Note: the PDK is modified. The flow below ran on IHP SG13G2 with a modified .lib file, in which the cells' delays, pin capacitances and power were randomly rescaled. The results are therefore not those of the original IHP SG13G2. The other PDK files (.lef, .gds, wire RC) are unchanged.

--- config.mk ---
export PLATFORM = ihp-sg13g2
export DESIGN_NAME = kernel_ram_arbiter
export DESIGN_NICKNAME = d
export VERILOG_FILES = /design/src/rtl/kernel_ram_pkg.sv /design/src/rtl/kernel_ram_rr_grant.sv /design/src/rtl/kernel_ram_arbiter.sv
export SDC_FILE = /design/constraint.sdc
export NUM_CORES = 1
export LEC_CHECK = 0
export BUFFER_PORTS_ARGS = -buffer_cell sg13g2_buf_1
export CAP_MARGIN = 20
export CORE_ASPECT_RATIO = 0.5
export CORE_UTILIZATION = 31
export DETAILED_ROUTE_END_ITERATION = 8
export GPL_ROUTABILITY_DRIVEN = 0
export GPL_TIMING_DRIVEN = 1
export LIB_FILES = /design/modified/sg13g2_stdcell_typ_1p20V_25C.lib
export PLACE_DENSITY = 0.83
export SETUP_SLACK_MARGIN = 0.3
export SYNTH_ARGS = -nofsm -noshare
export SYNTH_HDL_FRONTEND = slang
export SYNTH_SLANG_ARGS = --single-unit
--- constraint.sdc ---
create_clock -name clk -period 1.6 [get_ports clk]
set_input_delay 0.16 -clock clk [delete_from_list [all_inputs] [get_ports clk]]
set_output_delay 0.16 -clock clk [all_outputs]
set_load 0.02 [all_outputs]
--- src/rtl/kernel_ram_pkg.sv ---
// Shared definitions for the kernel RAM arbiter: default geometry of the
// 10240x32 on-chip RAM and the requester index type.
package kernel_ram_pkg;

   localparam int ADDR_W = 14;
   localparam int DATA_W = 32;
   localparam int DEPTH  = 10240;

   typedef enum logic {
      PORT0 = 1'b0,
      PORT1 = 1'b1
   } port_e;

endpackage

--- src/rtl/kernel_ram_rr_grant.sv ---
// Two-way round-robin grant. On contention the port that did not win last
// time is granted; `last` follows every granted request.
module kernel_ram_rr_grant
   import kernel_ram_pkg::*;
(
   input  logic  clk,
   input  logic  reset_n,
   input  logic  req0_i,
   input  logic  req1_i,
   output logic  gnt0_o,
   output logic  gnt1_o,
   output port_e win_o
);

   port_e last_q, last_d;
   logic  valid;

   // NOTE: combinational blocks assign every output a default first so no latch is inferred.
   always_comb begin
      win_o  = PORT0;
      valid  = reset_n & (req0_i | req1_i);
      last_d = last_q;
      if (req0_i && req1_i)
         win_o = (last_q == PORT0) ? PORT1 : PORT0;
      else if (req1_i)
         win_o = PORT1;
      if (valid)
         last_d = win_o;
   end

   assign gnt0_o = valid & (win_o == PORT0);
   assign gnt1_o = valid & (win_o == PORT1);

   // NOTE: state registers use non-blocking assignments; reset is sampled on the clock edge.
   always_ff @(posedge clk) begin
      if (!reset_n)
         last_q <= PORT1;
      else
         last_q <= last_d;
   end

endmodule

--- src/rtl/kernel_ram_arbiter.sv ---
// Round-robin arbiter sharing the single-port kernel RAM between the Nios II
// data master (port 0) and the DDS table engine (port 1).
module kernel_ram_arbiter #(
   parameter int ADDR_W = kernel_ram_pkg::ADDR_W,
   parameter int DATA_W = kernel_ram_pkg::DATA_W,
   parameter int DEPTH  = kernel_ram_pkg::DEPTH
) (
   input  logic                  clk,
   input  logic                  reset_n,
   input  logic [ADDR_W-1:0]     p0_address,
   input  logic [DATA_W/8-1:0]   p0_byteenable,
   input  logic                  p0_read,
   input  logic                  p0_write,
   input  logic [DATA_W-1:0]     p0_writedata,
   output logic                  p0_waitrequest,
   output logic [DATA_W-1:0]     p0_readdata,
   output logic                  p0_readdatavalid,
   input  logic [ADDR_W-1:0]     p1_address,
   input  logic [DATA_W/8-1:0]   p1_byteenable,
   input  logic                  p1_read,
   input  logic                  p1_write,
   input  logic [DATA_W-1:0]     p1_writedata,
   output logic                  p1_waitrequest,
   output logic [DATA_W-1:0]     p1_readdata,
   output logic                  p1_readdatavalid,
   output logic [ADDR_W-1:0]     ram_address,
   output logic [DATA_W/8-1:0]   ram_byteenable,
   output logic                  ram_chipselect,
   output logic                  ram_write,
   output logic                  ram_clken,
   output logic [DATA_W-1:0]     ram_writedata,
   input  logic [DATA_W-1:0]     ram_readdata
);
   import kernel_ram_pkg::*;

   localparam logic [ADDR_W:0] DEPTH_C = DEPTH[ADDR_W:0];

   logic                gnt0, gnt1, accept, in_range, rd_acc;
   port_e               win;
   logic                w_rd, w_wr;
   logic [ADDR_W-1:0]   w_addr;
   logic [DATA_W/8-1:0] w_be;
   logic [DATA_W-1:0]   w_wdata;

   logic  rd_pend_q, rd_pend_d;
   port_e rd_port_q, rd_port_d;
   logic  rd_oor_q,  rd_oor_d;

   kernel_ram_rr_grant u_grant (
      .clk     (clk),
      .reset_n (reset_n),
      .req0_i  (p0_read | p0_write),
      .req1_i  (p1_read | p1_write),
      .gnt0_o  (gnt0),
      .gnt1_o  (gnt1),
      .win_o   (win)
   );

   always_comb begin
      w_rd    = p0_read;
      w_wr    = p0_write;
      w_addr  = p0_address;
      w_be    = p0_byteenable;
      w_wdata = p0_writedata;
      if (win == PORT1) begin
         w_rd    = p1_read;
         w_wr    = p1_write;
         w_addr  = p1_address;
         w_be    = p1_byteenable;
         w_wdata = p1_writedata;
      end
   end

   // Out-of-range commands are still accepted but never reach the RAM.
   assign accept         = gnt0 | gnt1;
   assign in_range       = {1'b0, w_addr} < DEPTH_C;
   assign rd_acc         = accept & w_rd & ~w_wr;
   assign ram_chipselect = accept & in_range;
   assign ram_write      = ram_chipselect & w_wr;
   assign ram_address    = w_addr;
   assign ram_byteenable = w_be;
   assign ram_writedata  = w_wdata;
   assign ram_clken      = reset_n;

   assign p0_waitrequest = ~reset_n | ((p0_read | p0_write) & ~gnt0);
   assign p1_waitrequest = ~reset_n | ((p1_read | p1_write) & ~gnt1);

   always_comb begin
      rd_pend_d = rd_acc;
      rd_port_d = rd_port_q;
      rd_oor_d  = rd_oor_q;
      if (rd_acc) begin
         rd_port_d = win;
         rd_oor_d  = ~in_range;
      end
   end

   always_ff @(posedge clk) begin
      if (!reset_n) begin
         rd_pend_q <= 1'b0;
         rd_port_q <= PORT0;
         rd_oor_q  <= 1'b0;
      end else begin
         rd_pend_q <= rd_pend_d;
         rd_port_q <= rd_port_d;
         rd_oor_q  <= rd_oor_d;
      end
   end

   // A return in flight when reset asserts is dropped, hence the reset_n gate.
   assign p0_readdatavalid = reset_n & rd_pend_q & (rd_port_q == PORT0);
   assign p1_readdatavalid = reset_n & rd_pend_q & (rd_port_q == PORT1);
   assign p0_readdata = (p0_readdatavalid & ~rd_oor_q) ? ram_readdata : '0;
   assign p1_readdata = (p1_readdatavalid & ~rd_oor_q) ? ram_readdata : '0;

endmodule

--- ihp-sg13g2_excerpts/config.mk ---
# From ihp-sg13g2/config.mk (excerpt)
# A value set with ?= is a default, which the design's own settings replace.
export DONT_USE_CELLS += \
sg13g2_lgcp_1 \
sg13g2_sighold \
sg13g2_slgcp_1 \
sg13g2_dfrbp_2
export MIN_ROUTING_LAYER    ?= Metal2
export MAX_ROUTING_LAYER    ?= Metal5
--- ihp-sg13g2_excerpts/tech.lef ---
# From ihp-sg13g2/lef/sg13g2_tech.lef (excerpt)
LAYER Metal2
  TYPE ROUTING ;
  DIRECTION VERTICAL ;
  PITCH 0.48 ;
  WIDTH 0.20 ;
END Metal2
LAYER Metal3
  TYPE ROUTING ;
  DIRECTION HORIZONTAL ;
  PITCH 0.42 ;
  WIDTH 0.20 ;
END Metal3
LAYER Metal4
  TYPE ROUTING ;
  DIRECTION VERTICAL ;
  PITCH 0.48 ;
  WIDTH 0.20 ;
END Metal4
LAYER Metal5
  TYPE ROUTING ;
  DIRECTION HORIZONTAL ;
  PITCH 0.42 ;
  WIDTH 0.20 ;
END Metal5
# From ihp-sg13g2/lef/sg13g2_stdcell.lef (excerpt)
SITE CoreSite
  CLASS CORE ;
  SIZE 0.48 BY 3.78 ;
END CoreSite
--- ihp-sg13g2_excerpts/setRC.tcl ---
# From ihp-sg13g2/setRC.tcl (excerpt)
# kohm/um and pF/um, for estimates until the routed wires are extracted.
set_layer_rc -layer Metal2 -resistance 2.53519E-03 -capacitance 1.69121E-04
set_layer_rc -layer Metal3 -resistance 1.54329E-03 -capacitance 1.82832E-04
set_layer_rc -layer Metal4 -resistance 6.31424E-04 -capacitance 1.66454E-04
set_layer_rc -layer Metal5 -resistance 6.84051E-04 -capacitance 8.57431E-05
set_wire_rc -signal -resistance 2.07259E-03 -capacitance 1.73072E-04
set_wire_rc -clock -resistance 2.48603E-03 -capacitance 1.44812E-04
--- ihp-sg13g2_excerpts/modified/cells.lib ---
/* modified .lib: these are not the original PDK's values */
/* An excerpt, not the whole library; the values are the modified ones that the flow read. It holds,
   for a selection of cell families, the type with the most instances after synthesis of run 1. It
   also covers part of the worst setup path after layout of run 1. Delay tables are given for some
   arcs of that path, cut to the rows and columns near its slews and loads. Of an arc's conditions,
   only those that set its delay on the path are kept. Further tables are examples, with their first
   few index points only. Everything else is left out. */
/* /design/modified/sg13g2_stdcell_typ_1p20V_25C.lib (modified) */
library (sg13g2_stdcell_typ_1p20V_25C) {
  delay_model : table_lookup;
  capacitive_load_unit (1,pf);
  leakage_power_unit : "1pW";
  time_unit : "1ns";
  voltage_unit : "1V";
  nom_voltage : 1.2;
  power_lut_template (POWER_7x7ds1) {
    variable_1 : input_transition_time;
    variable_2 : total_output_net_capacitance;
  }
  lu_table_template (TIMING_DELAY_7x7ds1) {
    variable_1 : input_net_transition;
    variable_2 : total_output_net_capacitance;
  }
  power_lut_template (passive_POWER_7x1ds1) {
    variable_1 : input_transition_time;
  }
  cell (sg13g2_a21o_1) {
    area : 12.7008;
    pin (X) {
      direction : "output";
      function : "((A1*A2)+B1)";
      timing () {
        related_pin : "B1";
        timing_sense : positive_unate;
        timing_type : combinational;
        when : "(A1 * !A2)";
        cell_fall (TIMING_DELAY_7x7ds1) {
          index_1 ("0.0966, 0.174");
          index_2 ("0.001, 0.0234");
          values ( \
            "0.170345, 0.260674", \
            "0.20316, 0.2956" \
          );
        }
      }
    }
    pin (A1) {
      direction : "input";
      capacitance : 0.00241865;
      rise_capacitance : 0.00241188;
      fall_capacitance : 0.00242542;
    }
    pin (A2) {
      direction : "input";
      capacitance : 0.00249853;
      rise_capacitance : 0.00253774;
      fall_capacitance : 0.00245932;
    }
    pin (B1) {
      direction : "input";
      capacitance : 0.00234215;
      rise_capacitance : 0.0023994;
      fall_capacitance : 0.00228491;
    }
  }
  cell (sg13g2_a21oi_1) {
    area : 9.072;
    cell_leakage_power : 159.123;
    pin (Y) {
      direction : "output";
      function : "!((A1*A2)+B1)";
    }
    pin (A1) {
      direction : "input";
      capacitance : 0.00268239;
      rise_capacitance : 0.00265747;
      fall_capacitance : 0.00270731;
    }
    pin (A2) {
      direction : "input";
      capacitance : 0.00271405;
      rise_capacitance : 0.00275528;
      fall_capacitance : 0.00267281;
    }
    pin (B1) {
      direction : "input";
      capacitance : 0.00256168;
      rise_capacitance : 0.00262443;
      fall_capacitance : 0.00249893;
    }
  }
  cell (sg13g2_and2_1) {
    area : 9.072;
    cell_leakage_power : 156.875;
    pin (X) {
      direction : "output";
      function : "(A*B)";
      timing () {
        related_pin : "A";
        timing_sense : positive_unate;
        timing_type : combinational;
        cell_rise (TIMING_DELAY_7x7ds1) {
          index_1 ("0.0186, 0.0966");
          index_2 ("0.001, 0.0234");
          values ( \
            "0.0762421, 0.155344", \
            "0.11326, 0.193482" \
          );
        }
      }
      internal_power () {
        related_pin : "B";
        rise_power (POWER_7x7ds1) {
          index_1 ("0.0186, 0.0966, 0.174");
          index_2 ("0.001, 0.0234, 0.039");
          values ( \
            "0.0068338, 0.00718577, 0.00718783", \
            "0.0066182, 0.00693328, 0.00701752", \
            "0.00657892, 0.00684157, 0.00687197" \
          );
        }
      }
    }
    pin (A) {
      direction : "input";
      capacitance : 0.0022883;
      rise_capacitance : 0.00228993;
      fall_capacitance : 0.00228667;
    }
    pin (B) {
      direction : "input";
      capacitance : 0.00228251;
      rise_capacitance : 0.00233055;
      fall_capacitance : 0.00223447;
    }
  }
  cell (sg13g2_buf_1) {
    area : 7.2576;
    cell_leakage_power : 185.333;
    pin (X) {
      direction : "output";
      function : "A";
    }
    pin (A) {
      direction : "input";
      capacitance : 0.00192388;
      rise_capacitance : 0.00194882;
      fall_capacitance : 0.00189894;
    }
  }
  cell (sg13g2_buf_2) {
    area : 9.072;
    pin (X) {
      direction : "output";
      function : "A";
      timing () {
        related_pin : "A";
        timing_sense : positive_unate;
        timing_type : combinational;
        cell_rise (TIMING_DELAY_7x7ds1) {
          index_1 ("0.0186, 0.0966, 0.174, 0.3294");
          index_2 ("0.001, 0.0468");
          values ( \
            "0.0728888, 0.164063", \
            "0.121561, 0.21414", \
            "0.153053, 0.247558", \
            "0.19863, 0.298632" \
          );
        }
      }
    }
    pin (A) {
      direction : "input";
      capacitance : 0.00222637;
      rise_capacitance : 0.00226355;
      fall_capacitance : 0.00218919;
    }
  }
  cell (sg13g2_dfrbpq_1) {
    area : 48.9888;
    cell_leakage_power : 995.506;
    pin (Q) {
      direction : "output";
      function : "IQ";
    }
    pin (CLK) {
      direction : "input";
      capacitance : 0.00293586;
      rise_capacitance : 0.00314751;
      fall_capacitance : 0.00268893;
      internal_power () {
        rise_power (passive_POWER_7x1ds1) {
          index_1 ("0.0186, 0.0966");
          values ( \
            "0.0121515, 0.0117266" \
          );
        }
      }
    }
    pin (D) {
      direction : "input";
      capacitance : 0.0015048;
      rise_capacitance : 0.0014941;
      fall_capacitance : 0.0015155;
    }
    pin (RESET_B) {
      direction : "input";
      capacitance : 0.00539186;
      rise_capacitance : 0.00540239;
      fall_capacitance : 0.00538308;
    }
    ff (IQ,IQN) {
      clear : "RESET_B'";
      clocked_on : "CLK";
      next_state : "D";
    }
  }
  cell (sg13g2_dfrbpq_2) {
    area : 50.8032;
    pin (Q) {
      direction : "output";
      function : "IQ";
      timing () {
        related_pin : "CLK";
        timing_sense : non_unate;
        timing_type : rising_edge;
        cell_fall (TIMING_DELAY_7x7ds1) {
          index_1 ("0.0186, 0.0966, 0.174");
          index_2 ("0.001, 0.0468, 0.078");
          values ( \
            "0.32692, 0.449171, 0.517887", \
            "0.400571, 0.522681, 0.591471", \
            "0.450188, 0.572289, 0.641087" \
          );
        }
      }
    }
    pin (CLK) {
      direction : "input";
      capacitance : 0.0029458;
      rise_capacitance : 0.00315781;
      fall_capacitance : 0.00269845;
    }
    pin (D) {
      direction : "input";
      capacitance : 0.00150868;
      rise_capacitance : 0.00149813;
      fall_capacitance : 0.00151923;
    }
    pin (RESET_B) {
      direction : "input";
      capacitance : 0.00543856;
      rise_capacitance : 0.00544954;
      fall_capacitance : 0.00542942;
    }
    ff (IQ,IQN) {
      clear : "RESET_B'";
      clocked_on : "CLK";
      next_state : "D";
    }
  }
  cell (sg13g2_inv_1) {
    area : 5.4432;
    cell_leakage_power : 93.8748;
    pin (Y) {
      direction : "output";
      function : "!(A)";
      timing () {
        related_pin : "A";
        timing_sense : negative_unate;
        timing_type : combinational;
        cell_rise (TIMING_DELAY_7x7ds1) {
          index_1 ("0.0186, 0.0966, 0.174");
          index_2 ("0.001, 0.0234, 0.039");
          values ( \
            "0.0425689, 0.175737, 0.265244", \
            "0.0824551, 0.263675, 0.356748", \
            "0.102381, 0.333332, 0.437261" \
          );
        }
      }
    }
    pin (A) {
      direction : "input";
      capacitance : 0.00289612;
      rise_capacitance : 0.00294839;
      fall_capacitance : 0.00284387;
    }
  }
  cell (sg13g2_mux2_1) {
    area : 18.144;
    cell_leakage_power : 468.044;
    pin (X) {
      direction : "output";
      function : "(!S*A0)+(S*A1)";
      timing () {
        related_pin : "A0";
        timing_sense : positive_unate;
        timing_type : combinational;
        cell_rise (TIMING_DELAY_7x7ds1) {
          index_1 ("0.0186, 0.0966, 0.174");
          index_2 ("0.001, 0.0234, 0.039");
          values ( \
            "0.149304, 0.282764, 0.366653", \
            "0.216419, 0.350508, 0.434579", \
            "0.26209, 0.397866, 0.482208" \
          );
        }
      }
      internal_power () {
        related_pin : "S";
        rise_power (POWER_7x7ds1) {
          index_1 ("0.0186, 0.0966");
          index_2 ("0.001, 0.0234, 0.039");
          values ( \
            "0.0105291, 0.0109705, 0.0110024", \
            "0.0104231, 0.0108422, 0.01091" \
          );
        }
      }
    }
    pin (A0) {
      direction : "input";
      capacitance : 0.00216883;
      rise_capacitance : 0.00220195;
      fall_capacitance : 0.0021357;
    }
    pin (A1) {
      direction : "input";
      capacitance : 0.00225;
      rise_capacitance : 0.00228298;
      fall_capacitance : 0.00221701;
    }
    pin (S) {
      direction : "input";
      capacitance : 0.00393924;
      rise_capacitance : 0.00397534;
      fall_capacitance : 0.00390314;
    }
  }
  cell (sg13g2_nand2b_1) {
    area : 9.072;
    cell_leakage_power : 291.963;
    pin (Y) {
      direction : "output";
      function : "!(!A_N*B)";
      timing () {
        related_pin : "A_N";
        timing_sense : positive_unate;
        timing_type : combinational;
        cell_rise (TIMING_DELAY_7x7ds1) {
          index_1 ("0.0186, 0.0966, 0.174");
          index_2 ("0.001, 0.0234, 0.039");
          values ( \
            "0.105222, 0.237477, 0.32539", \
            "0.172591, 0.306, 0.39429", \
            "0.21508, 0.349708, 0.437859" \
          );
        }
      }
    }
    pin (A_N) {
      direction : "input";
      capacitance : 0.00165921;
      rise_capacitance : 0.00168135;
      fall_capacitance : 0.00163707;
    }
    pin (B) {
      direction : "input";
      capacitance : 0.00223877;
      rise_capacitance : 0.00232635;
      fall_capacitance : 0.00215121;
    }
  }
  cell (sg13g2_nor2b_1) {
    area : 9.072;
    cell_leakage_power : 186.269;
    pin (Y) {
      direction : "output";
      function : "!(A+!B_N)";
    }
    pin (A) {
      direction : "input";
      capacitance : 0.00225108;
      rise_capacitance : 0.00230798;
      fall_capacitance : 0.00219418;
    }
    pin (B_N) {
      direction : "input";
      capacitance : 0.00174477;
      rise_capacitance : 0.00176802;
      fall_capacitance : 0.00172152;
    }
  }
  cell (sg13g2_nor4_2) {
    area : 21.7728;
    pin (Y) {
      direction : "output";
      function : "!(A+B+C+D)";
      timing () {
        related_pin : "D";
        timing_sense : negative_unate;
        timing_type : combinational;
        cell_rise (TIMING_DELAY_7x7ds1) {
          index_1 ("0.0966, 0.174");
          index_2 ("0.001, 0.0468");
          values ( \
            "0.13846, 0.58485", \
            "0.167056, 0.628538" \
          );
        }
      }
    }
    pin (A) {
      direction : "input";
      capacitance : 0.00443434;
      rise_capacitance : 0.00438311;
      fall_capacitance : 0.00448556;
    }
    pin (B) {
      direction : "input";
      capacitance : 0.00440221;
      rise_capacitance : 0.00438885;
      fall_capacitance : 0.00441556;
    }
    pin (C) {
      direction : "input";
      capacitance : 0.00436749;
      rise_capacitance : 0.00438912;
      fall_capacitance : 0.00434586;
    }
    pin (D) {
      direction : "input";
      capacitance : 0.00426116;
      rise_capacitance : 0.00440338;
      fall_capacitance : 0.00411893;
    }
  }
  cell (sg13g2_o21ai_1) {
    area : 9.072;
    cell_leakage_power : 227.952;
    pin (Y) {
      direction : "output";
      function : "!((A1+A2)*B1)";
      timing () {
        related_pin : "B1";
        timing_sense : negative_unate;
        timing_type : combinational;
        when : "(!A1 * A2)";
        cell_rise (TIMING_DELAY_7x7ds1) {
          index_1 ("0.0186, 0.0966");
          index_2 ("0.001, 0.0234");
          values ( \
            "0.0458698, 0.18176", \
            "0.087486, 0.257698" \
          );
        }
      }
    }
    pin (A1) {
      direction : "input";
      capacitance : 0.00262981;
      rise_capacitance : 0.00270206;
      fall_capacitance : 0.00255756;
    }
    pin (A2) {
      direction : "input";
      capacitance : 0.00260567;
      rise_capacitance : 0.00275148;
      fall_capacitance : 0.00245985;
    }
    pin (B1) {
      direction : "input";
      capacitance : 0.00250351;
      rise_capacitance : 0.0025737;
      fall_capacitance : 0.00243332;
    }
  }
  cell (sg13g2_or2_2) {
    area : 10.8864;
    cell_leakage_power : 369.862;
    pin (X) {
      direction : "output";
      function : "(A+B)";
      timing () {
        related_pin : "A";
        timing_sense : positive_unate;
        timing_type : combinational;
        cell_rise (TIMING_DELAY_7x7ds1) {
          index_1 ("0.0186, 0.0966");
          index_2 ("0.001, 0.0468");
          values ( \
            "0.136484, 0.283283", \
            "0.22165, 0.370025" \
          );
        }
      }
    }
    pin (A) {
      direction : "input";
      capacitance : 0.00230872;
      rise_capacitance : 0.00229771;
      fall_capacitance : 0.00231975;
    }
    pin (B) {
      direction : "input";
      capacitance : 0.00214661;
      rise_capacitance : 0.00219587;
      fall_capacitance : 0.00209735;
    }
  }
  cell (sg13g2_tiehi) {
    area : 7.2576;
    cell_leakage_power : 69.0987;
    pin (L_HI) {
      direction : "output";
      function : "1";
    }
  }
}
# results with the modified .lib
==> Yosys cells after proc, flatten, opt, wreduce, memory -nomap -nowiden <==
Index checks and enable logic that the tools add are counted.
{ "classes": {"reduce_logical": 1, "order_cmp": 1, "bitwise_logic": 28, "mux": 10} }
{ "op_table": {"columns": ["operator", "count"], "rows": [
  ["$mux W32", 3],
  ["$and A1 B1 Y1", 14],
  ["$lt A14 B14 Y1 const B", 1],
  ["$mux W14", 1],
  ["$not A1 Y1", 8],
  ["$or A1 B1 Y1", 6],
  ["$mux W1", 5],
  ["$mux W4", 1],
  ["$logic_and A1 B1 Y1", 1]
]} }
{ "totals": {"register_bits": 4, "output_inout_bits": 121, "wordCells": 44, "inputBits": 138} }

==> Depth between registers and ports, before layout <==
Gate-level depths: netlist of run 1.
{ "logic_depth": {"depth_word": 8, "mapped_depth": 6, "mapped_depth_nobuf": 4} }

==> Modules after synthesis <==
A second synthesis of run 1 with hierarchy kept.
{ "hier_totals": {"cells_unflattened": 172, "hier_area_um2": 2168.2} }
{ "modules_own_cells": {"columns": ["mod", "area_per_inst_um2", "instances", "seq_area_each_um2", "cells_per_inst"], "rows": [
  ["kernel_ram_arbiter", 2043.0, 1, 147.0, 163],
  ["kernel_ram_rr_grant", 125.2, 1, 49.0, 9]
]} }

==> Least setup slack after synthesis of run 1 <==
Ideal clock, no wire load.
{ "synth_timing": {"path_kind": "flip-flop to output port", "startpoint": "register u_grant.last_q", "endpoint": "output port ram_write", "path_slack_ns": 0.017, "stages_incl_launch_ff": 6, "required_time_ns": 1.440, "path_buffers": 1, "t_arrival_ns": 1.423, "path_cell_list": "dfrbpq_1 o21ai_1 and2_1 buf_8 a21o_1 nor4_2"} }
{ "synth_via": {"elab_chain_cells": 7, "word_cells_on_any_way": 11, "cone_classes": "1 x order compare; 4 x mux; 6 x bitwise"} }
{ "synth_lines": {"columns": ["element", "line_no", "text"], "rows": [
  ["start: declaration", "kernel_ram_rr_grant.sv:15", "port_e last_q, last_d;"],
  ["start signal: assignment", "kernel_ram_rr_grant.sv:39", "last_q <= last_d;"],
  ["$mux W1 *", "kernel_ram_rr_grant.sv:24", "win_o = (last_q == PORT0) ? PORT1 : PORT0;"],
  ["$mux W1 *", "kernel_ram_rr_grant.sv:23", "if (req0_i && req1_i)"],
  ["parallel branches: the longest is 4 deep, another holds $lt A14 B14 Y1", null, null],
  ["$and A1 B1 Y1 *", "kernel_ram_arbiter.sv:79", "assign ram_write = ram_chipselect & w_wr;"],
  ["end: declaration", "kernel_ram_arbiter.sv:29", "output logic ram_write,"]
]} }
Mark *: on every way between the ends.

==> Worst setup path in the final report of run 1 <==
Ends and elaborated chain as after synthesis.

==> Cells and area after synthesis of run 1, for the excerpt's cell types <==
{ "synth_cell_usage": {"columns": ["cell", "count", "total_area_um2"], "rows": [
  ["and2_1", 67, 607.8],
  ["mux2_1", 48, 870.9],
  ["o21ai_1", 9, 81.6],
  ["buf_1", 8, 58.1],
  ["dfrbpq_1", 4, 196.0],
  ["nor2b_1", 4, 36.3],
  ["a21oi_1", 3, 27.2],
  ["nand2b_1", 3, 27.2],
  ["inv_1", 3, 16.3],
  ["a21o_1", 2, 25.4],
  ["nor4_2", 1, 21.8],
  ["or2_2", 1, 10.9],
  ["tiehi", 1, 7.3],
  ["types not in the excerpt (13)", 23, 437.2],
  ["all cells", 177, 2424.0]
]} }

==> Cell delays on the worst setup path of the routed design of run 1 <==
Loads are pin plus wire capacitance. Wire resistance can move a delay away from a plain table lookup.
{ "layout_path_start": {"path_kind": "flip-flop to output port", "launch_clock_arrival_ns": 0.2057} }
{ "layout_path_arcs": {"columns": ["cell", "pins", "edge_in_out", "input_wire_delay_ns", "input_transition_ns", "output_load_pF", "cell_delay_ns"], "rows": [
  ["dfrbpq_2", "CLK to Q", "rise to fall", 0.0000, 0.0402, 0.0109, 0.3738],
  ["o21ai_1", "B1 to Y", "fall to rise", 0.0001, 0.0594, 0.0104, 0.1323],
  ["buf_1", "A to X", "rise to rise", 0.0001, 0.2367, 0.0059, 0.1696],
  ["buf_2", "A to X", "rise to rise", 0.0001, 0.0530, 0.0175, 0.1272],
  ["a21oi_2", "A1 to Y", "rise to fall", 0.0002, 0.0605, 0.0130, 0.1092],
  ["a21o_1", "B1 to X", "fall to fall", 0.0002, 0.1046, 0.0176, 0.2408],
  ["nor4_2", "D to Y", "fall to rise", 0.0001, 0.0995, 0.0061, 0.1889],
  ["buf_2", "A to X", "rise to rise", 0.0001, 0.1998, 0.0269, 0.2141]
]} }
{ "layout_capture": {"t_arrival_ns": 1.7633, "required_time_ns": 1.4400, "path_slack_ns": -0.3233} }

# results with the modified .lib
==> flow_summary.json, run 1 <==
{
  "p_switching_mw": 0.368,
  "p_sw_frac": 0.329,
  "synth-seq-cells": 4,
  "synth_comb_area_leader": "multiplexers",
  "crit_buf_inv": 3,
  "synth_mux_area_frac": 0.376,
  "rsz0062_at_grt": "yes",
  "regToRegEndpoint": "rd_port_q",
  "wl_metal2_um": 9870,
  "path_common_cell": "buf_2",
  "drive_gt1_frac": 0.524,
  "cp_data_arrival_time_ps": 1760,
  "skew_ps": 0.288,
  "routed-wl-metal3_um": 6070,
  "clock-root-buffer": "buf_4",
  "min_path_type": "input port to register",
  "cp-start-kind": "register",
  "die_area_um2": 15600,
  "setup_viol": 116,
  "wl_per_cell_um": 36.5,
  "synth_cells": 177,
  "io_buffers": 258,
  "endpoint_kind": "primary output",
  "grt_pass1_wl_um": 22200,
  "synth_xor_area_frac": 0,
  "seqPwrFrac": 0.145,
  "clkSinkCount": 4,
  "hp-start": "reset_n",
  "path_clk_slew_ps": 40,
  "fin_crit_sh": 1.20,
  "drv_fanout": 0,
  "numCtsBuffers": 3,
  "htreeDepth": 1,
  "die_h_um": 97.5,
  "worst_slew_pin_slew_ps": 345,
  "cp.depth": 7,
  "irDropWorstVdd_v": 0.00259,
  "io_pins": 259,
  "antenna_found_initial": 0,
  "holdPathStages": 3,
  "crit_chain": "o21ai_1 -> buf_1 -> buf_2 -> a21oi_2 -> a21o_1 -> nor4_2 -> buf_2",
  "rows": 16,
  "core_um2": 7520,
  "slowest_delay_ps": 370,
  "worstPathRequired_ps": 1440,
  "drt_iter0_drc": 227,
  "critPathKind": "register to primary output",
  "finalWirelength_um": 17300,
  "num_vias": 2645,
  "synth_compound_area_frac": 0.0659,
  "area_delta_synth_final_pct": 190,
  "max_freq_mhz": 520,
  "stdcell_count": 473,
  "outcome": "finished with violations",
  "power_leakage_nw": 279,
  "violations": "setup timing",
  "dp.cells": 456,
  "hold_end": "u_grant.last_q",
  "worstRegToRegCells": 6,
  "wl_metal4_um": 1350,
  "yosys.area_share.simple": 0.341,
  "cts_tree": "done",
  "hold_viol": 0,
  "r2r_slack_ps": -90,
  "yosysUniqueCellTypes": 26,
  "grt_max_degree": 9,
  "grt_pass1_vias": 2508,
  "setup.worst_path.start": "u_grant.last_q",
  "min_period_ps": 1920,
  "first_pass_iters": 4,
  "final_max_slew_viol_count": 0,
  "syn-mean-instance-area_um2": 13.7,
  "ctsLongestPathBuffers": 2,
  "dpl.hpwl_um": 11000,
  "internal-power_mw": 0.749,
  "ant_nets": 0,
  "gr-total-overflow": 0,
  "cpMaxStageDelayCell": "dfrbpq_2",
  "yosysSeqAreaShare": 0.0808,
  "die_x_um": 160,
  "viasPerCell": 5.59,
  "clockPowerShare": 0.088,
  "cap_violations": 0,
  "num_antenna_cells": 0,
  "synthesis.area_um2": 2420,
  "start_util": 0.322,
  "pwr-share-comb": 0.767,
  "yosys_warnings": 1,
  "drc": 0,
  "hold_buffers": 0,
  "setup_ws_ps": -323,
  "cellPowerDensity_nw_per_um2": 159,
  "critical-path-top-delay-family": "buffers and inverters",
  "taps": 0,
  "grtUsageTotal": 0.131,
  "worstPathMaxFanout": 3,
  "relSlewSlack": 0.862,
  "clock_latency_ps": 210,
  "nets": 612,
  "final_util": 0.934,
  "rr_startpoint": "u_grant.last_q"
}
routing by layer:
metal   vias up  global-route usage  part of all wire
Metal1     1187                   -                 -
Metal2     1287               0.394              0.57
Metal3      171               0.164              0.35
Metal4        0                   0             0.078
Metal5        -                   0                 0
sequential cells by signal, summed over array words and instances, names as in the netlist:
| name | count |
|---|---|
| rd_oor_q | 1 |
| rd_pend_q | 1 |
| rd_port_q | 1 |
| u_grant.last_q | 1 |
power by group through the flow:
stage          logic [mW]  clock network (mW)  registers (mW)
3_5_place_dp        0.501                   0           0.163
6_report            0.857              0.0980           0.162
5_1_grt             0.891               0.107           0.163
3_3_place_gp        0.491                   0           0.162
2_1_floorplan       0.355                   0           0.163
4_1_cts             0.786              0.0951           0.162
cell usage in the layout (no fill, tap or decap), types with 3 or more instances in the layout:
master    netlist  final
o21ai_1         9      9
and2_1         67     29
inv_1           3      3
buf_16          5      9
buf_1           8    158
nand2b_1        3      3
buf_4           0      3
tiehi           1      4
nor2b_1         4      3
buf_2           0      9
buf_8           1    128
and2_2          0     38
mux2_2          2     50
Yosys cell counts:
master | n | area [µm²]
a21o_1 | 2 | 25.4
a21oi_1 | 3 | 27.2
a221oi_1 | 1 | 14.5
a22oi_1 | 1 | 10.8
and2_1 | 67 | 608
and3_1 | 1 | 12.7
buf_1 | 8 | 58.1
buf_16 | 5 | 227
buf_8 | 1 | 23.6
dfrbpq_1 | 4 | 196
inv_1 | 3 | 16.3
mux2_1 | 48 | 871
mux2_2 | 2 | 39.9
nand2_1 | 3 | 21.8
nand2b_1 | 3 | 27.2
nand3_1 | 1 | 9.07
nand3b_1 | 1 | 12.7
nor2_1 | 3 | 21.8
nor2b_1 | 4 | 36.3
nor3_1 | 2 | 18.1
nor3_2 | 1 | 16.3
nor4_2 | 1 | 21.8
o21ai_1 | 9 | 81.6
or2_1 | 1 | 9.07
or2_2 | 1 | 10.9
tiehi | 1 | 7.26
worst max path at each step:
stage,slack (ps),end
6_report,-320,ram_write
5_1_grt,-360,ram_writedata[6]
4_1_cts,-200,ram_writedata[22]
3_5_place_dp,-100,ram_writedata[10]
3_3_place_gp,-70,ram_writedata[15]
2_1_floorplan,120,ram_address[0]
stage by stage:
step	hold WS (ps)	worst slack (ps)	area [µm²]	total power [mW]	setup TNS, ps
after floorplan	300	118	2640	0.518	0
after global placement	609	-69.4	4410	0.653	-1580
after detailed placement	611	-104	4410	0.664	-2450
after CTS	492	-202	6780	1.04	-10260
after global routing	537	-364	7020	1.16	-29400
final	490	-323	7020	1.12	-19070
cell type report:
type | count | area (µm²)
repair buffers | 303 | 4650
multi-input cells | 155 | 2080
fillers | 165 | 499
flip-flops and latches | 4 | 200
clock buffers | 4 | 50.8
tie cells | 4 | 29.0
inverters | 3 | 16.3
what timing repair did:
| item | CTS | global route |
|---|---|---|
| resized for setup | 278 | 22 |
| setup endpoints to repair | 121 | 121 |
| pin swaps | 28 | 10 |
| setup buffers | 6 | 7 |
worst register-to-register path: cells and delay by family, from the launching register on:
kind,cells,stage delay [ps]
AOI/OAI and AO/OA,3,630
buffers and inverters,2,250
DFF,1,380
and+or+nand+nor,1,160
cell families after synthesis:
group	Yosys count
AND/OR/NAND/NOR	89
multiplexers	50
other	1
AO/OA/AOI/OAI	16
buffers and inverters	17
flip-flops	4
Note: power is estimated with default switching activity, not from simulation.
==> run 2, diff against run 1 <==
--- a/config.mk
+++ b/config.mk
@@ -9,6 +9,7 @@
 export CAP_MARGIN = 20
 export CORE_ASPECT_RATIO = 0.5
 export CORE_UTILIZATION = 31
+export CTS_BUF_LIST = sg13g2_buf_8 sg13g2_buf_16
 export DETAILED_ROUTE_END_ITERATION = 8
 export GPL_ROUTABILITY_DRIVEN = 0
 export GPL_TIMING_DRIVEN = 1
# results with the modified .lib
==> flow_summary.json, run 2 (synthesized netlist as in run 1, its figures left out) <==
{
  "outcome": "finished with violations",
  "violations": "setup timing",
  "use_metal2": 0.398,
  "p_sw_frac": 0.323,
  "ant_nets": 0,
  "crit_buf_inv": 3,
  "wl_per_cell_um": 38.2,
  "min_path_type": "input port to primary output",
  "relSlewSlack": 0.881,
  "clkSinkCount": 4,
  "internal-power_mw": 0.805,
  "htreeDepth": 1,
  "preCtsSetupSlack_ps": -104,
  "io_pins": 259,
  "min_period_ps": 1840,
  "first_pass_iters": 4,
  "nFillCells": 154,
  "rr_startpoint": "u_grant.last_q",
  "regArea_um2": 200,
  "grtUsagemetal3": 0.163,
  "cp_data_arrival_time_ps": 1680,
  "grt_busiest_layer": "Metal2",
  "max_freq_mhz": 544,
  "clockPowerShare": 0.136,
  "drt_iter0_drc": 253,
  "hp-start": "ram_readdata[28]",
  "worstPathMaxFanout": 6,
  "hold_ws_ps": 597,
  "num_antenna_cells": 0,
  "final_common_cell": "buf_1",
  "clock-root-buffer": "buf_8",
  "pwr-share-comb": 0.727,
  "core_um2": 7520,
  "dpl.hpwl_um": 11000,
  "start_util": 0.322,
  "hold_buffers": 0,
  "cellPowerDensity_nw_per_um2": 169,
  "cpMaxStageDelayCell": "mux2_2",
  "skew_ps": 2.46,
  "taps": 0,
  "power_leakage_nw": 280,
  "cp-start-kind": "register",
  "path_clk_slew_ps": 30,
  "hold_end": "p0_readdata[28]",
  "regToRegEndpoint": "rd_oor_q",
  "grt_pass1_vias": 2505,
  "die_x_um": 160,
  "holdPathStages": 3,
  "worst_slew_pin_slew_ps": 298,
  "worstRegToRegCells": 6,
  "grt_max_degree": 9,
  "setup_viol": 95,
  "numCtsBuffers": 3,
  "critPathKind": "register to primary output",
  "r2r_slack_ps": -50,
  "fin_crit_sh": 1.15,
  "path_common_cell": "buf_8",
  "antenna_found_initial": 0,
  "die_area_um2": 15600,
  "cts_tree": "done",
  "die_h_um": 97.5,
  "viasPerCell": 5.79,
  "finalWirelength_um": 18100,
  "rows": 16,
  "seqPwrFrac": 0.137,
  "ctsLongestPathBuffers": 2,
  "layout_common_cells": "buf_1 (158), buf_8 (131), mux2_2 (50)",
  "slowest_delay_ps": 370,
  "irDropWorstVdd_v": 0.00369,
  "gr-total-overflow": 0,
  "clock_latency_ps": 160,
  "multi_input_area_um2": 2080,
  "setup_ws_ps": -238,
  "critical-path-top-delay-family": "buffers and inverters",
  "drive_gt1_frac": 0.525,
  "num_vias": 2744,
  "area_delta_synth_final_pct": 191,
  "drv_fanout": 0,
  "nets": 613,
  "grtUsagemetal4": 0,
  "hold_viol": 0,
  "rsz0062_at_grt": "yes",
  "crit_chain": "o21ai_1 -> and2_2 -> buf_8 -> buf_16 -> mux2_2 -> buf_8",
  "grtUsageTotal": 0.132,
  "io_buffers": 258,
  "endpoint_kind": "primary output",
  "drc": 0,
  "p_switching_mw": 0.384,
  "cap_violations": 0,
  "final_max_slew_viol_count": 0,
  "worstPathRequired_ps": 1440,
  "grt_pass1_wl_um": 22300
}
-- run 2: layer usage --
metal	up-vias	wire length [µm]
Metal3	186	6260
Metal5	-	19
Metal1	1196	-
Metal2	1358	10300
Metal4	4	1590
-- run 2: cell type report --
class                   count  share of cell area
clock buffers               3              0.0100
multi-input cells         155               0.295
tie cells                   4             0.00411
flip-flops and latches      4              0.0283
inverters                   3             0.00231
repair buffers            304               0.659
clock inverters             1            0.000771
-- run 2: power groups by stage --
stage / Combinational (mW) / Clock [mW] / Sequential, mW
2_1_floorplan: 0.355 / 0 / 0.163
3_3_place_gp: 0.491 / 0 / 0.162
3_5_place_dp: 0.501 / 0 / 0.163
4_1_cts: 0.786 / 0.160 / 0.162
5_1_grt: 0.897 / 0.168 / 0.163
6_report: 0.865 / 0.162 / 0.163
-- run 2: per-stage QoR --
step | cells | TNS (ps) | instance area, µm² | util | total power [mW]
6_report | 474 | -12370 | 7060 | 0.939 | 1.19
2_1_floorplan | 180 | 0 | 2640 | - | 0.518
3_3_place_gp | 456 | -1580 | 4410 | 0.586 | 0.653
3_5_place_dp | 456 | -2450 | 4410 | 0.586 | 0.664
5_1_grt | 474 | -22260 | 7060 | 0.939 | 1.23
4_1_cts | 466 | -6280 | 6800 | 0.905 | 1.11
-- run 2: worst max-delay path by stage --
| stage | start | to | slack (ps) | depth (start not counted) |
|---|---|---|---|---|
| 3_5_place_dp | u_grant.last_q | ram_writedata[10] | -100 | 6 |
| 2_1_floorplan | u_grant.last_q | ram_address[0] | 120 | 5 |
| 5_1_grt | u_grant.last_q | ram_byteenable[1] | -300 | 6 |
| 3_3_place_gp | p0_write | ram_writedata[15] | -70 | 7 |
| 4_1_cts | u_grant.last_q | ram_writedata[22] | -140 | 6 |
| 6_report | u_grant.last_q | ram_address[2] | -240 | 6 |
-- run 2: tightest hold or removal path, cell delays in order --
cell    delay [ps]
buf_1           80
and2_1          90
buf_8          100
-- run 2: what timing repair did --
action                                  CTS  global route
pin swaps                                28            10
cloned                                    0             0
gates resized for setup                 278            23
setup buffers                             6             8
endpoints found under the setup margin  121           121
==> run 3, diff against run 2 <==
--- a/config.mk
+++ b/config.mk
@@ -7,15 +7,18 @@
 export LEC_CHECK = 0
 export BUFFER_PORTS_ARGS = -buffer_cell sg13g2_buf_1
 export CAP_MARGIN = 20
+export CELL_PAD_IN_SITES_DETAIL_PLACEMENT = 1
+export CELL_PAD_IN_SITES_GLOBAL_PLACEMENT = 1
 export CORE_ASPECT_RATIO = 0.5
-export CORE_UTILIZATION = 31
+export CORE_UTILIZATION = 19
 export CTS_BUF_LIST = sg13g2_buf_8 sg13g2_buf_16
 export DETAILED_ROUTE_END_ITERATION = 8
 export GPL_ROUTABILITY_DRIVEN = 0
 export GPL_TIMING_DRIVEN = 1
 export LIB_FILES = /design/modified/sg13g2_stdcell_typ_1p20V_25C.lib
-export PLACE_DENSITY = 0.83
+export PLACE_DENSITY_LB_ADDON = 0.1
 export SETUP_SLACK_MARGIN = 0.3
 export SYNTH_ARGS = -nofsm -noshare
 export SYNTH_HDL_FRONTEND = slang
 export SYNTH_SLANG_ARGS = --single-unit
+export TNS_END_PERCENT = 20
# results with the modified .lib
==> flow_summary.json, run 3 (synthesized netlist as in run 1, its figures left out) <==
{
  "stdcell_count": 469,
  "die_h_um": 115,
  "layout_common_cells": "buf_1 (171), buf_8 (84), and2_1 (66)",
  "start_util": 0.201,
  "io_buffers": 258,
  "power_leakage_nw": 546,
  "gr-total-overflow": 0,
  "core_um2": 12000,
  "cpMaxStageDelayCell": "mux2_2",
  "dpl.hpwl_um": 12400,
  "viasPerCell": 4.72,
  "ant_nets": 0,
  "nets": 608,
  "skew_ps": 1.85,
  "cellPowerDensity_nw_per_um2": 181,
  "irDropWorstVdd_v": 0.00299,
  "clockPowerShare": 0.150,
  "final_util": 0.493,
  "grt_pass1_wl_um": 20800,
  "violations": "setup timing",
  "ctsLongestPathBuffers": 2,
  "finalWirelength_um": 15000,
  "nFillCells": 869,
  "drt_iter0_drc": 42,
  "num_antenna_cells": 0,
  "clkSinkCount": 4,
  "worst_slew_pin_slew_ps": 271,
  "setup_ws_ps": -150,
  "path_common_cell": "buf_8",
  "cap_violations": 0,
  "critPathKind": "register to primary output",
  "internal-power_mw": 0.734,
  "slowest_delay_ps": 360,
  "seqPwrFrac": 0.151,
  "io_pins": 259,
  "preCtsSetupSlack_ps": -165,
  "pwr-share-comb": 0.699,
  "hold_ws_ps": 443,
  "relSlewSlack": 0.892,
  "cp-start-kind": "register",
  "setup_viol": 75,
  "antenna_found_initial": 0,
  "first_pass_iters": 4,
  "wl_per_cell_um": 31.9,
  "endpoint_kind": "primary output",
  "grtUsageTotal": 0.0846,
  "path_clk_slew_ps": 30,
  "area_delta_synth_final_pct": 145,
  "drv_fanout": 0,
  "dp.cells": 460,
  "die_x_um": 195,
  "die_area_um2": 22400,
  "drc": 0,
  "numCtsBuffers": 3,
  "rows": 20,
  "p_switching_mw": 0.339,
  "cp_data_arrival_time_ps": 1590,
  "min_path_type": "input port to register",
  "hold_viol": 0,
  "worstPathRequired_ps": 1440,
  "fin_crit_sh": 1.09,
  "final_max_slew_viol_count": 0,
  "grt_max_degree": 9,
  "max_freq_mhz": 571,
  "num_vias": 2216,
  "final_common_cell": "buf_1",
  "drive_gt1_frac": 0.401,
  "p_sw_frac": 0.316,
  "taps": 0,
  "min_period_ps": 1750,
  "outcome": "finished with violations",
  "crit_chain": "o21ai_1 -> and2_2 -> buf_8 -> buf_8 -> mux2_2 -> buf_8",
  "hold_buffers": 0,
  "clock-root-buffer": "buf_8",
  "grt_pass1_vias": 2469,
  "clock_latency_ps": 160,
  "htreeDepth": 1,
  "worstPathMaxFanout": 6,
  "rsz0062_at_grt": "yes",
  "cts_tree": "done"
}
run 3: changes by cell type in the layout (fill, tap and decap cells not counted), moves of 2 or more:
cell / before / now
buf_16: 9 / 1
nor3_2: 3 / 1
buf_2: 9 / 43
buf_1: 158 / 171
and2_1: 29 / 66
and2_2: 38 / 1
buf_8: 131 / 84
nor3_1: 0 / 2
buf_4: 0 / 3
run 3: per-stage QoR:
step | setup TNS, ps | instance area, µm² | power [mW]
finish | -6860 | 5940 | 1.07
global placement | -3640 | 4370 | 0.659
CTS | -7860 | 5880 | 1.07
detailed placement | -4000 | 4370 | 0.672
global route | -16900 | 5940 | 1.13
floorplan | 0 | 2530 | 0.516
run 3: layer usage:
layer   vias to the layer above  GRT usage  wire [µm]
Metal1                     1180          -          -
Metal2                     1012      0.209       7770
Metal3                       24      0.138       7040
Metal4                        0    0.00128        156
Metal5                        -          0          0
run 3: cell type report:
class,count,area (µm²),share of cell area
Sequential cell,4,198,0.0333
Timing Repair Buffer,299,3630,0.611
Inverter,3,16.3,0.00275
Tie cell,4,29.0,0.00489
Clock buffer,3,70.8,0.0119
Multi-Input combinational cell,155,1990,0.335
Clock inverter,1,5.44,0.000916
run 3: what timing repair did:
action	4_1_cts	5_1_grt
gates resized for setup	203	11
pin swaps	23	7
setup buffers	3	2
setup endpoints to repair	121	121
run 3: worst paths after layout:
| kind | start | end | slack, ps | cells past startpoint |
|---|---|---|---|---|
| hold reg to reg | rd_port_q | rd_port_q | 760 | 3 |
| setup / recovery | u_grant.last_q | ram_writedata[20] | -150 | 6 |
| hold / removal | reset_n | rd_pend_q | 440 | 4 |
| setup reg to reg | u_grant.last_q | rd_oor_q | 140 | 5 |
run 3: worst max-delay path, delay by kind of cell (launching register included):
kind                   cells  cell delay, ps
flip-flops                 1             350
AO/OA/AOI/OAI              1              90
AND/OR/NAND/NOR            1             240
buffers and inverters      3             400
multiplexers               1             360
run 3: power groups by stage:
stage	Sequential [mW]	Clock, mW	Combinational (mW)
floorplan	0.163	0	0.353
global placement	0.162	0	0.497
detailed placement	0.162	0	0.509
CTS	0.162	0.165	0.739
global route	0.162	0.172	0.793
finish	0.162	0.161	0.751
